File: config.mk
export PLATFORM = ihp-sg13g2
export DESIGN_NAME = axi_arb_mon
export DESIGN_NICKNAME = d
export VERILOG_FILES = /design/src/rtl/axi_arb_mon.sv
export SDC_FILE = /design/constraint.sdc
export NUM_CORES = 1
export LEC_CHECK = 0
export ABC_AREA = 1
export BUFFER_PORTS_ARGS = -buffer_cell sg13g2_buf_2
export CORE_ASPECT_RATIO = 0.5
export CORE_MARGIN = 20
export CORE_UTILIZATION = 35
export CTS_CLUSTER_SIZE = 8
export DETAILED_ROUTE_END_ITERATION = 12
export PLACE_DENSITY = 0.65
export SYNTH_ARGS = -nofsm -noshare
export SYNTH_HDL_FRONTEND = slang
export SYNTH_SLANG_ARGS = --single-unit
File: constraint.sdc
create_clock -name clk -period 3.4 [get_ports clk]
set_clock_uncertainty 0.15 [all_clocks]
set_input_delay 0 -clock clk [delete_from_list [all_inputs] [get_ports clk]]
set_output_delay 0 -clock clk [all_outputs]
set_load 0.02 [all_outputs]
File: src/rtl/axi_arb_mon.sv
// Passive monitor for an AXI address-channel arbiter: checks every grant against
// the selected arbitration policy and reports registered, sticky and counted violations.
module axi_arb_mon #(
  parameter int NUM_CH = 3,
  parameter int CNT_W  = 16,
  parameter int ECNT_W = 16
) (
  input  logic                        clk,
  input  logic                        rst,
  input  logic                        arb_en,
  input  logic [1:0]                  arb_mode,
  input  logic [NUM_CH*CNT_W-1:0]     weight,
  input  logic [NUM_CH-1:0]           valid,
  input  logic [NUM_CH-1:0]           ready,
  input  logic                        clr,
  output logic [4:0]                  err_pulse,
  output logic [4:0]                  err_sticky,
  output logic [ECNT_W-1:0]           err_cnt,
  output logic [$clog2(NUM_CH)-1:0]   last_ch
);

  localparam int LW = $clog2(NUM_CH);

  function automatic logic [CNT_W-1:0] sat_inc_run(input logic [CNT_W-1:0] v);
    return (&v) ? v : v + CNT_W'(1);
  endfunction

  function automatic logic [ECNT_W-1:0] sat_inc_err(input logic [ECNT_W-1:0] v);
    return (&v) ? v : v + ECNT_W'(1);
  endfunction

  logic [NUM_CH-1:0] suc;
  logic [NUM_CH-1:0] lower_mask;
  logic [NUM_CH-1:0] between_mask;
  logic [NUM_CH-1:0] others_mask;
  logic [LW-1:0]     gidx;
  logic              any_suc;
  logic              multi;
  logic [CNT_W-1:0]  thr;
  logic [CNT_W-1:0]  run_cnt;
  logic [4:0]        err_next;
  logic [1:0]        mode_q;
  logic              en_q;
  int                n_suc;
  int                off_g;
  int                off_i;

  always_comb begin
    suc          = valid & ready;
    gidx         = '0;
    any_suc      = 1'b0;
    n_suc        = 0;
    lower_mask   = '0;
    between_mask = '0;
    for (int i = NUM_CH - 1; i >= 0; i--) begin
      if (suc[i]) begin
        gidx    = LW'(i);
        any_suc = 1'b1;
        n_suc   = n_suc + 1;
      end
    end
    multi = (n_suc > 1);

    // Cyclic distance from last_ch; a repeat grant to last_ch spans the whole ring.
    off_g = int'(gidx) - int'(last_ch);
    if (off_g <= 0) off_g = off_g + NUM_CH;
    for (int i = 0; i < NUM_CH; i++) begin
      off_i = i - int'(last_ch);
      if (off_i < 0) off_i = off_i + NUM_CH;
      between_mask[i] = (off_i != 0) && (off_i < off_g);
      lower_mask[i]   = (i < int'(gidx));
    end
    others_mask = valid & ~(NUM_CH'(1) << gidx);

    thr = weight[int'(gidx)*CNT_W +: CNT_W];
    if (thr == '0) thr = CNT_W'(1);

    err_next    = '0;
    err_next[0] = multi;
    err_next[1] = !arb_en && |(suc >> 1);
    if (arb_en && any_suc) begin
      case (arb_mode)
        2'd0: err_next[2] = |(valid & lower_mask);
        2'd1: err_next[3] = |(valid & between_mask);
        2'd2: begin
          if (gidx != last_ch) err_next[3] = |(valid & between_mask);
          else                 err_next[4] = (run_cnt >= thr) && |others_mask;
        end
        default: ;
      endcase
    end
  end

  always_ff @(posedge clk) begin
    mode_q <= arb_mode;
    en_q   <= arb_en;
  end

  // Registered report stage: pulse, sticky and count all reflect the same grant cycle.
  always_ff @(posedge clk) begin
    if (rst) begin
      err_pulse  <= '0;
      err_sticky <= '0;
      err_cnt    <= '0;
      last_ch    <= LW'(NUM_CH - 1);
      run_cnt    <= '0;
    end else begin
      err_pulse  <= err_next;
      err_sticky <= (clr ? 5'b0 : err_sticky) | err_next;
      if (err_next != 5'b0)  err_cnt <= sat_inc_err(clr ? '0 : err_cnt);
      else if (clr)          err_cnt <= '0;
      if (any_suc) last_ch <= gidx;
      if ((mode_q != arb_mode) || (en_q != arb_en)) run_cnt <= '0;
      else if (arb_en && (arb_mode == 2'd2) && any_suc)
        run_cnt <= (gidx != last_ch) ? CNT_W'(1) : sat_inc_run(run_cnt);
    end
  end

endmodule

==> results of run 1 <==
synth_stat cells, drive strengths merged (3+ instances only):
master / number / area share
a21oi: 44 / 0.069
a221oi: 5 / 0.012
a22oi: 10 / 0.018
and2: 3 / 0.0046
buf: 14 / 0.026
dfrbpq: 47 / 0.39
inv: 67 / 0.063
nand2: 107 / 0.14
nand2b: 14 / 0.022
nand3: 39 / 0.060
nand4: 4 / 0.0074
nor2: 56 / 0.071
nor2b: 8 / 0.012
nor3: 17 / 0.030
nor4: 3 / 0.0055
o21ai: 20 / 0.031
xnor2: 4 / 0.0098
xor2: 4 / 0.0098
metal layers:
metal | part of all wire | up-vias
Metal1 | - | 1847
Metal2 | 0.58 | 1397
Metal3 | 0.40 | 46
Metal4 | 0.019 | 0
Metal5 | 0 | -
metrics by stage:
step | cell area [µm²] | total power, mW
3_5_place_dp | 7000 | 0.897
5_1_grt | 7380 | 1.27
6_report | 7380 | 1.22
3_3_place_gp | 7000 | 0.897
2_1_floorplan | 6230 | 0.848
4_1_cts | 7330 | 1.23
critical path: cells and delay by family:
kind	cells	cell delay [ps]
and+or+nand+nor	27	2200
buffers and inverters	4	770
AOI/OAI and AO/OA	1	60
cells by family after synthesis:
group	after synthesis
and+or+nand+nor	255
buffers and inverters	81
other	1
DFF	47
xor gates and xnor gates	8
AOI/OAI and AO/OA	81
what timing repair did:
action	in CTS	in global routing
endpoints found under the hold margin	13	0
hold buffers	7	0
gates resized for setup	0	1
setup endpoints to repair	0	14
setup buffers	0	7
area by class of cell:
type                            count  share of cell area
Clock inverter                      1            0.000737
Inverter                           67              0.0506
Multi-Input combinational cell    344               0.415
Clock buffer                        9              0.0287
Timing Repair Buffer              118               0.147
Tie cell                           47              0.0462
Sequential cell                    47               0.312
where the power goes:
group          switching, mW  internal (mW)
sequential           0.00386          0.756
clock                  0.132          0.195
combinational         0.0810         0.0553
registers in the layout, indices dropped and copies added, names as in the netlist:
name        flops
mode_q          2
err_cnt        16
err_pulse       5
last_ch         2
run_cnt        16
err_sticky      5
en_q            1
worst max-delay path by stage:
stage / cells after the start / endpoint / slack, ps / from
after floorplan: 27 / run_cnt[2]$_SDFFE_PP0P_ / 1020 / run_cnt[1]$_SDFFE_PP0P_
after global placement: 31 / err_cnt[7]$_SDFF_PP0_ / 380 / valid[0]
after detailed placement: 31 / err_cnt[5]$_SDFF_PP0_ / 300 / valid[0]
after CTS: 32 / err_cnt[5]$_SDFF_PP0_ / 110 / ready[0]
after global routing: 32 / err_cnt[7]$_SDFF_PP0_ / 2 / ready[0]
final: 32 / err_cnt[14]$_SDFF_PP0_ / 280 / ready[0]
==> run_results.csv, run 1 <==
group,metric,value,unit
finish,final-seq-area,0.00230,mm²
critical_path,crit_top_cell,"nand2_2",
job,drv_cap,0,
finish,nFillCells,1001,
routing,drc,0,
synth,synth.area.mux_share,0,
global_route,grt_pass1_wl,21600,µm
synth,synth_top_flop_cell,"dfrbpq_1",
sta,max_freq,0.321,GHz
global_route,grt_pass1_vias,3527,
floorplanning,ios,88,
finish,final_common_cell,"buf_2",
routing,avgRoutedWirePerCell,21.2,µm
floorplanning,die_h,132,µm
clocking,clkSinkCount,47,
routing,wl_metal2,7760,µm
sta,finalWorstSetupSlack,282,ps
critical_path,required,3300,ps
floorplanning,coreArea,0.0159,mm²
clocking,clk_path_buf_depth,2,
floorplanning,row_count,23,
clocking,cts_tree,"built",
sta,period_share,0.917,
critical_path,worst_r2r_path_depth,28,
sta,worstMarginPinSlew,280,ps
global_route,grt_start_max_net_pins,9,
critical_path,rr_endpoint,"run_cnt[8]$_SDFFE_PP0P_",
critical_path,cp_max_fo,8,
pwr,ir_drop,5.02,mV
routing,dr.pass1.iters,4,
synth,synth_comb_area_leader,"simple AND/OR/NAND/NOR gates",
placed_design,place_ws,301,ps
finish,instances_no_fill,633,
clocking,cts_buffers,9,
sta,rsz0062_at_grt,"no",
finish,nNetsFinal,694,
routing,vias,3290,
global_route,grtUsagemetal3,0.0938,
synth,synth_simple_gate_area_frac,0.365,
finish,syn2layout_area_growth,25.2,%
pwr,powerDensity,166,mW/mm²
critical_path,cp-end-kind,"flop",
global_route,metal4_usage,0.000303,
critical_path,ff2ff_setup_slack,550,ps
finish,drive_above_1_share,0.202,
routing,ant_nets,0,
sta,drv_fanout,0,
synth,synth_compound_gate_area_share,0.134,
pwr,p_leak,560,nW
floorplanning,well_tap_count,0,
synth,ys_warn_count,1,
routing,metal3WireLength,5380,µm
global_route,antenna_found_initial,0,
routing,wl_metal4,257,µm
sta,fin_crit,3120,ps
sta,final_hold_viol_count,0,
global_route,overflow,0,
placed_design,port_buffers,87,
synth,synthCells,473,
synth,synth-xor-area-share,0.0197,
sta,setup_viol,0,
routing,drt_iter0_markers,143,
placed_design,dp_cells,609,
floorplanning,start_util,0.370,
sta,slew_viol_final,0,
sta,setup_tns,0,ps
hold_path,holdPathEnd,"err_pulse[2]$_SDFF_PP0_",
finish,multi_input_area,0.00306,mm²
floorplanning,die_x,224,µm
clocking,path_clk_slew,30,ps
synth,netlist_area,0.00590,mm²
clocking,worstSkewPairLatency,170,ps
synth,synthDistinctLibCells,31,
critical_path,arrival,3020,ps
sta,relSlewSlack,0.888,
hold_path,hold_depth,5,
global_route,busiest_layer,"Metal2",
sta,timing.hold.ws,20.5,ps
floorplanning,die_area,0.0295,mm²
hold_path,hp-class,"primary input to flop",
global_route,grt_usage,0.0623,
hold_path,min_from,"valid[1]",
critical_path,r2r_start,"run_cnt[1]$_SDFFE_PP0P_",
routing,wl,13400,µm
clocking,root_buffer,"buf_8",
synth,ys_seq_area_frac,0.390,
status,outcome,"complete, no violations",
placed_design,gp_congestion,0.516,
critical_path,slowest_delay,370,ps
synth,avgSynthCellArea,12.5,µm²
finish,insertedDiodeCount,0,
placed_design,hpwl,11200,µm
finish,post-route-util,0.463,
synth,ys_ff_latch,47,
finish,mostFrequentLayoutCells,"88 x buf_2, 87 x nand2_1, 65 x inv_1",
routing,vias_per_cell,5.20,
critical_path,critPathLaunchType,"primary input",
global_route,use_metal2,0.164,
clocking,ctsHtreeMaxLevel,3,
critical_path,worst-setup-path-type,"primary input to flop",
critical_path,slowest_stage,"dlygate4sd3_1",
No activity file was read; power rests on OpenSTA's default activity.
==> run 2, diff against run 1 <==
--- a/config.mk
+++ b/config.mk
@@ -14,4 +14,5 @@
 export DETAILED_ROUTE_END_ITERATION = 12
 export PLACE_DENSITY = 0.65
+export RECOVER_POWER = 50
 export SYNTH_ARGS = -nofsm -noshare
 export SYNTH_HDL_FRONTEND = slang
==> constraint.sdc (replaced) <==
create_clock -name clk -period 4.02 [get_ports clk]
set_clock_uncertainty 0.15 [all_clocks]
set_input_delay 0.402 -clock clk [delete_from_list [all_inputs] [get_ports clk]]
set_output_delay 0.402 -clock clk [all_outputs]
set_load 0.02 [all_outputs]
==> run_results.csv, run 2 (synthesis results as in run 1) <==
group,metric,value,unit
status,outcome,"complete, no violations",
sta,worstMarginPinSlew,288,ps
sta,final_hold_viol_count,0,
critical_path,arrival,3360,ps
hold_path,hp-class,"flop to flop",
sta,slew_viol_final,0,
routing,wl,13300,µm
routing,dr.pass1.iters,4,
floorplanning,die_area,0.0295,mm²
finish,insertedDiodeCount,0,
clocking,cts_tree,"built",
clocking,cts_setup_buffers,0,
routing,vias,3351,
routing,ant_nets,0,
placed_design,gp_congestion,0.520,
pwr,powerDensity,145,mW/mm²
clocking,cts_resized,0,
global_route,grt_pass1_wl,21500,µm
sta,fin_crit,3460,ps
sta,rsz0062_at_grt,"no",
placed_design,dp_cells,610,
global_route,grt_start_max_net_pins,9,
sta,drv_fanout,0,
clocking,clkSinkCount,47,
clocking,clk_path_buf_depth,2,
finish,multi_input_area,0.00306,mm²
finish,instances_no_fill,620,
finish,syn2layout_area_growth,21.3,%
floorplanning,die_x,224,µm
finish,mostFrequentLayoutCells,"89 x nand2_1, 65 x inv_1, 54 x buf_2",
sta,max_freq,0.289,GHz
clocking,path_clk_slew,30,ps
clocking,root_buffer,"buf_8",
critical_path,cp-end-kind,"flop",
finish,post-route-util,0.449,
critical_path,cp_max_fo,8,
sta,finalWorstSetupSlack,559,ps
placed_design,placed_area,0.00700,mm²
finish,final-seq-area,0.00230,mm²
floorplanning,ios,88,
global_route,grt_usage,0.0620,
placed_design,hpwl,11300,µm
finish,drive_above_1_share,0.147,
floorplanning,row_count,23,
global_route,grt_pass1_vias,3462,
pwr,p_total,1.04,mW
floorplanning,die_h,132,µm
placed_design,place_ws,470,ps
clocking,ctsHtreeMaxLevel,3,
job,drv_cap,0,
clocking,cts_buffers,9,
sta,period_share,0.861,
global_route,antenna_found_initial,0,
finish,nFillCells,1027,
floorplanning,coreArea,0.0159,mm²
pwr,ir_drop,1.84,mV
finish,final_cell_area,0.00715,mm²
critical_path,critPathLaunchType,"primary input",
sta,relSlewSlack,0.885,
critical_path,worst-setup-path-type,"primary input to flop",
finish,nNetsFinal,681,
placed_design,port_buffers,87,
sta,setup_tns,0,ps
floorplanning,start_util,0.370,
routing,drc,0,
global_route,overflow,0,
finish,final_common_cell,"nand2_1",
sta,setup_viol,0,
critical_path,required,3920,ps
routing,vias_per_cell,5.40,
clocking,ctsHoldBuffers,0,
routing,drt_iter0_markers,98,
finish,reg_top3,"err_cnt (16), run_cnt (16)",
pwr,p_leak,571,nW
clocking,worstSkewPairLatency,180,ps
routing,avgRoutedWirePerCell,21.5,µm
floorplanning,well_tap_count,0,
sta,timing.hold.ws,154,ps
==> run 2: cell count changes in the layout (fill, tap and decap cells not counted) <==
cell           before  now
buf_2              88   54
buf_1              22   51
dlygate4sd3_1       7    0
nand2_1            87   89
nand2_2            20   18
buf_4               1    0
==> run 2: report_power, final <==
part           total [mW]  switching (mW)  internal [mW]
registers           0.642         0.00303          0.639
clock network       0.285           0.120          0.165
logic               0.109          0.0678         0.0412
total                1.04           0.190          0.846
==> run 2: cell type report <==
| class | instances | area share |
|---|---|---|
| multi-input combinational | 344 | 0.427 |
| sequential | 47 | 0.322 |
| timing repair buffer | 105 | 0.120 |
| inverter | 67 | 0.0523 |
| tie | 47 | 0.0477 |
| clock buffer | 9 | 0.0297 |
| clock inverter | 1 | 0.000761 |
==> run 2: worst max-delay path, stage by stage <==
cell and delay (ps):
buf_1 90, nand2_1 200, nand2_1 150, nand2_2 100, buf_1 150, nand2_1 60, nand2_1 60, nor2b_1 120
o21ai_1 80, nor3_1 120, and4_1 170, nand2_2 60, nand2_2 40, nand2_2 40, nand2_1 50, nand2_2 70
nand2_2 50, nand4_1 240, nor3_2 220, nand4_1 260, nor2_2 190, nand2_1 150, buf_1 180, a21oi_1 90
==> run 2: per-layer routing <==
metal	part of all wire	GRT usage	wire length (µm)	vias up
Metal1	-	-	-	1824
Metal2	0.57	0.163	7550	1469
Metal3	0.41	0.0935	5500	58
Metal4	0.022	0	298	0
Metal5	0	0	0	-
==> run 2: final timing paths <==
kind | startpoint | end | slack (ps) | cells past startpoint
worst max-delay path | valid[1] | err_cnt[3]$_SDFF_PP0_ | 560 | 24
worst min-delay path | run_cnt[11]$_SDFFE_PP0P_ | run_cnt[11]$_SDFFE_PP0P_ | 150 | 2
worst min register to register | run_cnt[11]$_SDFFE_PP0P_ | run_cnt[11]$_SDFFE_PP0P_ | 150 | 2
worst max register to register | run_cnt[1]$_SDFFE_PP0P_ | run_cnt[8]$_SDFFE_PP0P_ | 1150 | 28
==> run 3, diff against run 2 <==
ABC_AREA = not set   (was 1)
PLACE_DENSITY = 0.64   (was 0.65)
==> run_results.csv, run 3 <==
group,metric,value,unit
sta,fin_crit,3050,ps
placed_design,placed_area,0.00752,mm²
synth,synthTopCellsByCount,"47 x dfrbpq_1, 40 x o21ai_1, 38 x nor2_1, 34 x nand2_1, 34 x nor3_1",
clocking,cts_tree,"built",
global_route,grt_usage,0.0644,
routing,vias,3896,
hold_path,hp-class,"flop to flop",
routing,vias_per_cell,6.28,
routing,wl_metal2,8940,µm
critical_path,arrival,2960,ps
floorplanning,die_area,0.0324,mm²
clocking,cts_setup_buffers,0,
sta,slew_viol_final,0,
synth,avgSynthCellArea,13.4,µm²
placed_design,hpwl,13100,µm
floorplanning,coreArea,0.0184,mm²
critical_path,cp-end-kind,"flop",
routing,wl_metal4,623,µm
clocking,path_clk_slew,30,ps
clocking,root_buffer,"buf_8",
sta,relSlewSlack,0.809,
floorplanning,row_count,25,
sta,drv_fanout,0,
synth,synthCells,497,
routing,ant_nets,0,
synth,synth_area_leaders,"dfrbpq_1 34%, o21ai_1 5.4%, nor3_1 4.6%",
synth,ys_seq_area_frac,0.344,
finish,drive_above_1_share,0.116,
synth,synthDistinctLibCells,34,
synth,netlist_area,0.00668,mm²
synth,synth_most_common_cell,"dfrbpq_1",
pwr,p_total,1.04,mW
finish,final_common_cell,"buf_2",
sta,setup_viol,0,
global_route,grt_start_max_net_pins,9,
synth,synth_top_area_cell,"dfrbpq_1",
synth,synth_top_area_frac,0.344,
global_route,grt_pass1_vias,3859,
sta,setup_tns,0,ps
placed_design,gp_congestion,0.456,
pwr,ir_drop,2.26,mV
routing,avgRoutedWirePerCell,25.4,µm
sta,period_share,0.760,
routing,drt_iter0_markers,213,
status,outcome,"complete, no violations",
floorplanning,well_tap_count,0,
finish,insertedDiodeCount,0,
finish,post-route-util,0.417,
clocking,worstSkewPairLatency,170,ps
pwr,p_leak,692,nW
global_route,antenna_found_initial,0,
clocking,clk_path_buf_depth,2,
critical_path,cp_max_fo,8,
critical_path,critPathLaunchType,"primary input",
clocking,clkSinkCount,47,
clocking,ctsHoldBuffers,0,
global_route,overflow,0,
synth,ys_warn_count,1,
finish,final_cell_area,0.00768,mm²
clocking,cts_resized,0,
placed_design,place_ws,893,ps
floorplanning,die_x,235,µm
global_route,grt_pass1_wl,24800,µm
finish,mostFrequentLayoutCells,"55 x buf_2, 53 x buf_1, 47 x dfrbpq_1, 47 x tiehi, 40 x o21ai_1",
sta,max_freq,0.327,GHz
critical_path,required,3920,ps
pwr,powerDensity,136,mW/mm²
clocking,ctsHtreeMaxLevel,3,
floorplanning,start_util,0.363,
sta,finalWorstSetupSlack,966,ps
synth,ys_ff_latch,47,
routing,drc,0,
finish,reg_top3,"err_cnt (16), run_cnt (16)",
synth,synth_top_flop_cell,"dfrbpq_1",
sta,final_hold_viol_count,0,
sta,rsz0062_at_grt,"no",
clocking,cts_buffers,9,
routing,wl,15700,µm
routing,dr.pass1.iters,4,
critical_path,worst-setup-path-type,"primary input to flop",
finish,syn2layout_area_growth,15.0,%
floorplanning,die_h,138,µm
floorplanning,ios,88,
job,drv_cap,0,
sta,worstMarginPinSlew,479,ps
finish,nNetsFinal,681,
placed_design,port_buffers,87,
routing,metal3WireLength,6180,µm
## run 3: logic make-up after synthesis
kind of cell              share of synthesized area
and+or+nand+nor                               0.350
AOI/OAI and AO/OA                             0.191
buffers and inverters                        0.0863
DFF                                           0.344
xor gates and xnor gates                     0.0130
muxes                                        0.0136
other                                       0.00109
## run 3: critical path, cell delays in order
cell	delay, ps
buf_1	110
a22oi_1	230
buf_1	210
nand2_1	180
buf_1	190
nor2_1	120
nor3_1	80
nand2b_1	100
nor4_1	260
nand3b_1	430
a21o_1	230
buf_1	170
a221oi_1	190
nor3_1	60
## run 3: through the flow
| stage | hold WS [ps] | instances |
|---|---|---|
| 4_1_cts | 163 | 620 |
| 3_3_place_gp | 149 | 610 |
| 3_5_place_dp | 155 | 610 |
| 2_1_floorplan | 142 | 543 |
| 6_report | 157 | 620 |
| 5_1_grt | 175 | 620 |
## run 3: per-layer routing
metal   vias up  global-route usage  part of all wire
Metal2     1761               0.173              0.57
Metal1     2024                   -                 -
Metal3      111              0.0928              0.39
Metal5        -                   0                 0
Metal4        0            0.000134             0.040
## run 3: report_power, final
part / switching (mW) / internal (mW)
Clock: 0.114 / 0.165
Sequential: 0.00360 / 0.639
Combinational: 0.0736 / 0.0457
## run 3: cell type report
| cell class | instances | area, µm² |
|---|---|---|
| Fill cell | 1201 | 10700 |
| Multi-Input combinational cell | 382 | 3800 |
| Tie cell | 47 | 341 |
| Sequential cell | 47 | 2300 |
| Clock inverter | 1 | 5.44 |
| Clock buffer | 9 | 212 |
| Inverter | 26 | 142 |
| Timing Repair Buffer | 108 | 884 |
## run 3: worst paths after layout
path,start,to,slack (ps),depth (start not counted)
max,ready[1],err_cnt[0]$_SDFF_PP0_,970,14
min,err_sticky[2]$_SDFF_PP0_,err_sticky[2]$_SDFF_PP0_,160,1
max reg2reg,last_ch[0]$_SDFFE_PP0P_,err_cnt[5]$_SDFF_PP0_,1700,9
min reg2reg,err_sticky[2]$_SDFF_PP0_,err_sticky[2]$_SDFF_PP0_,160,1
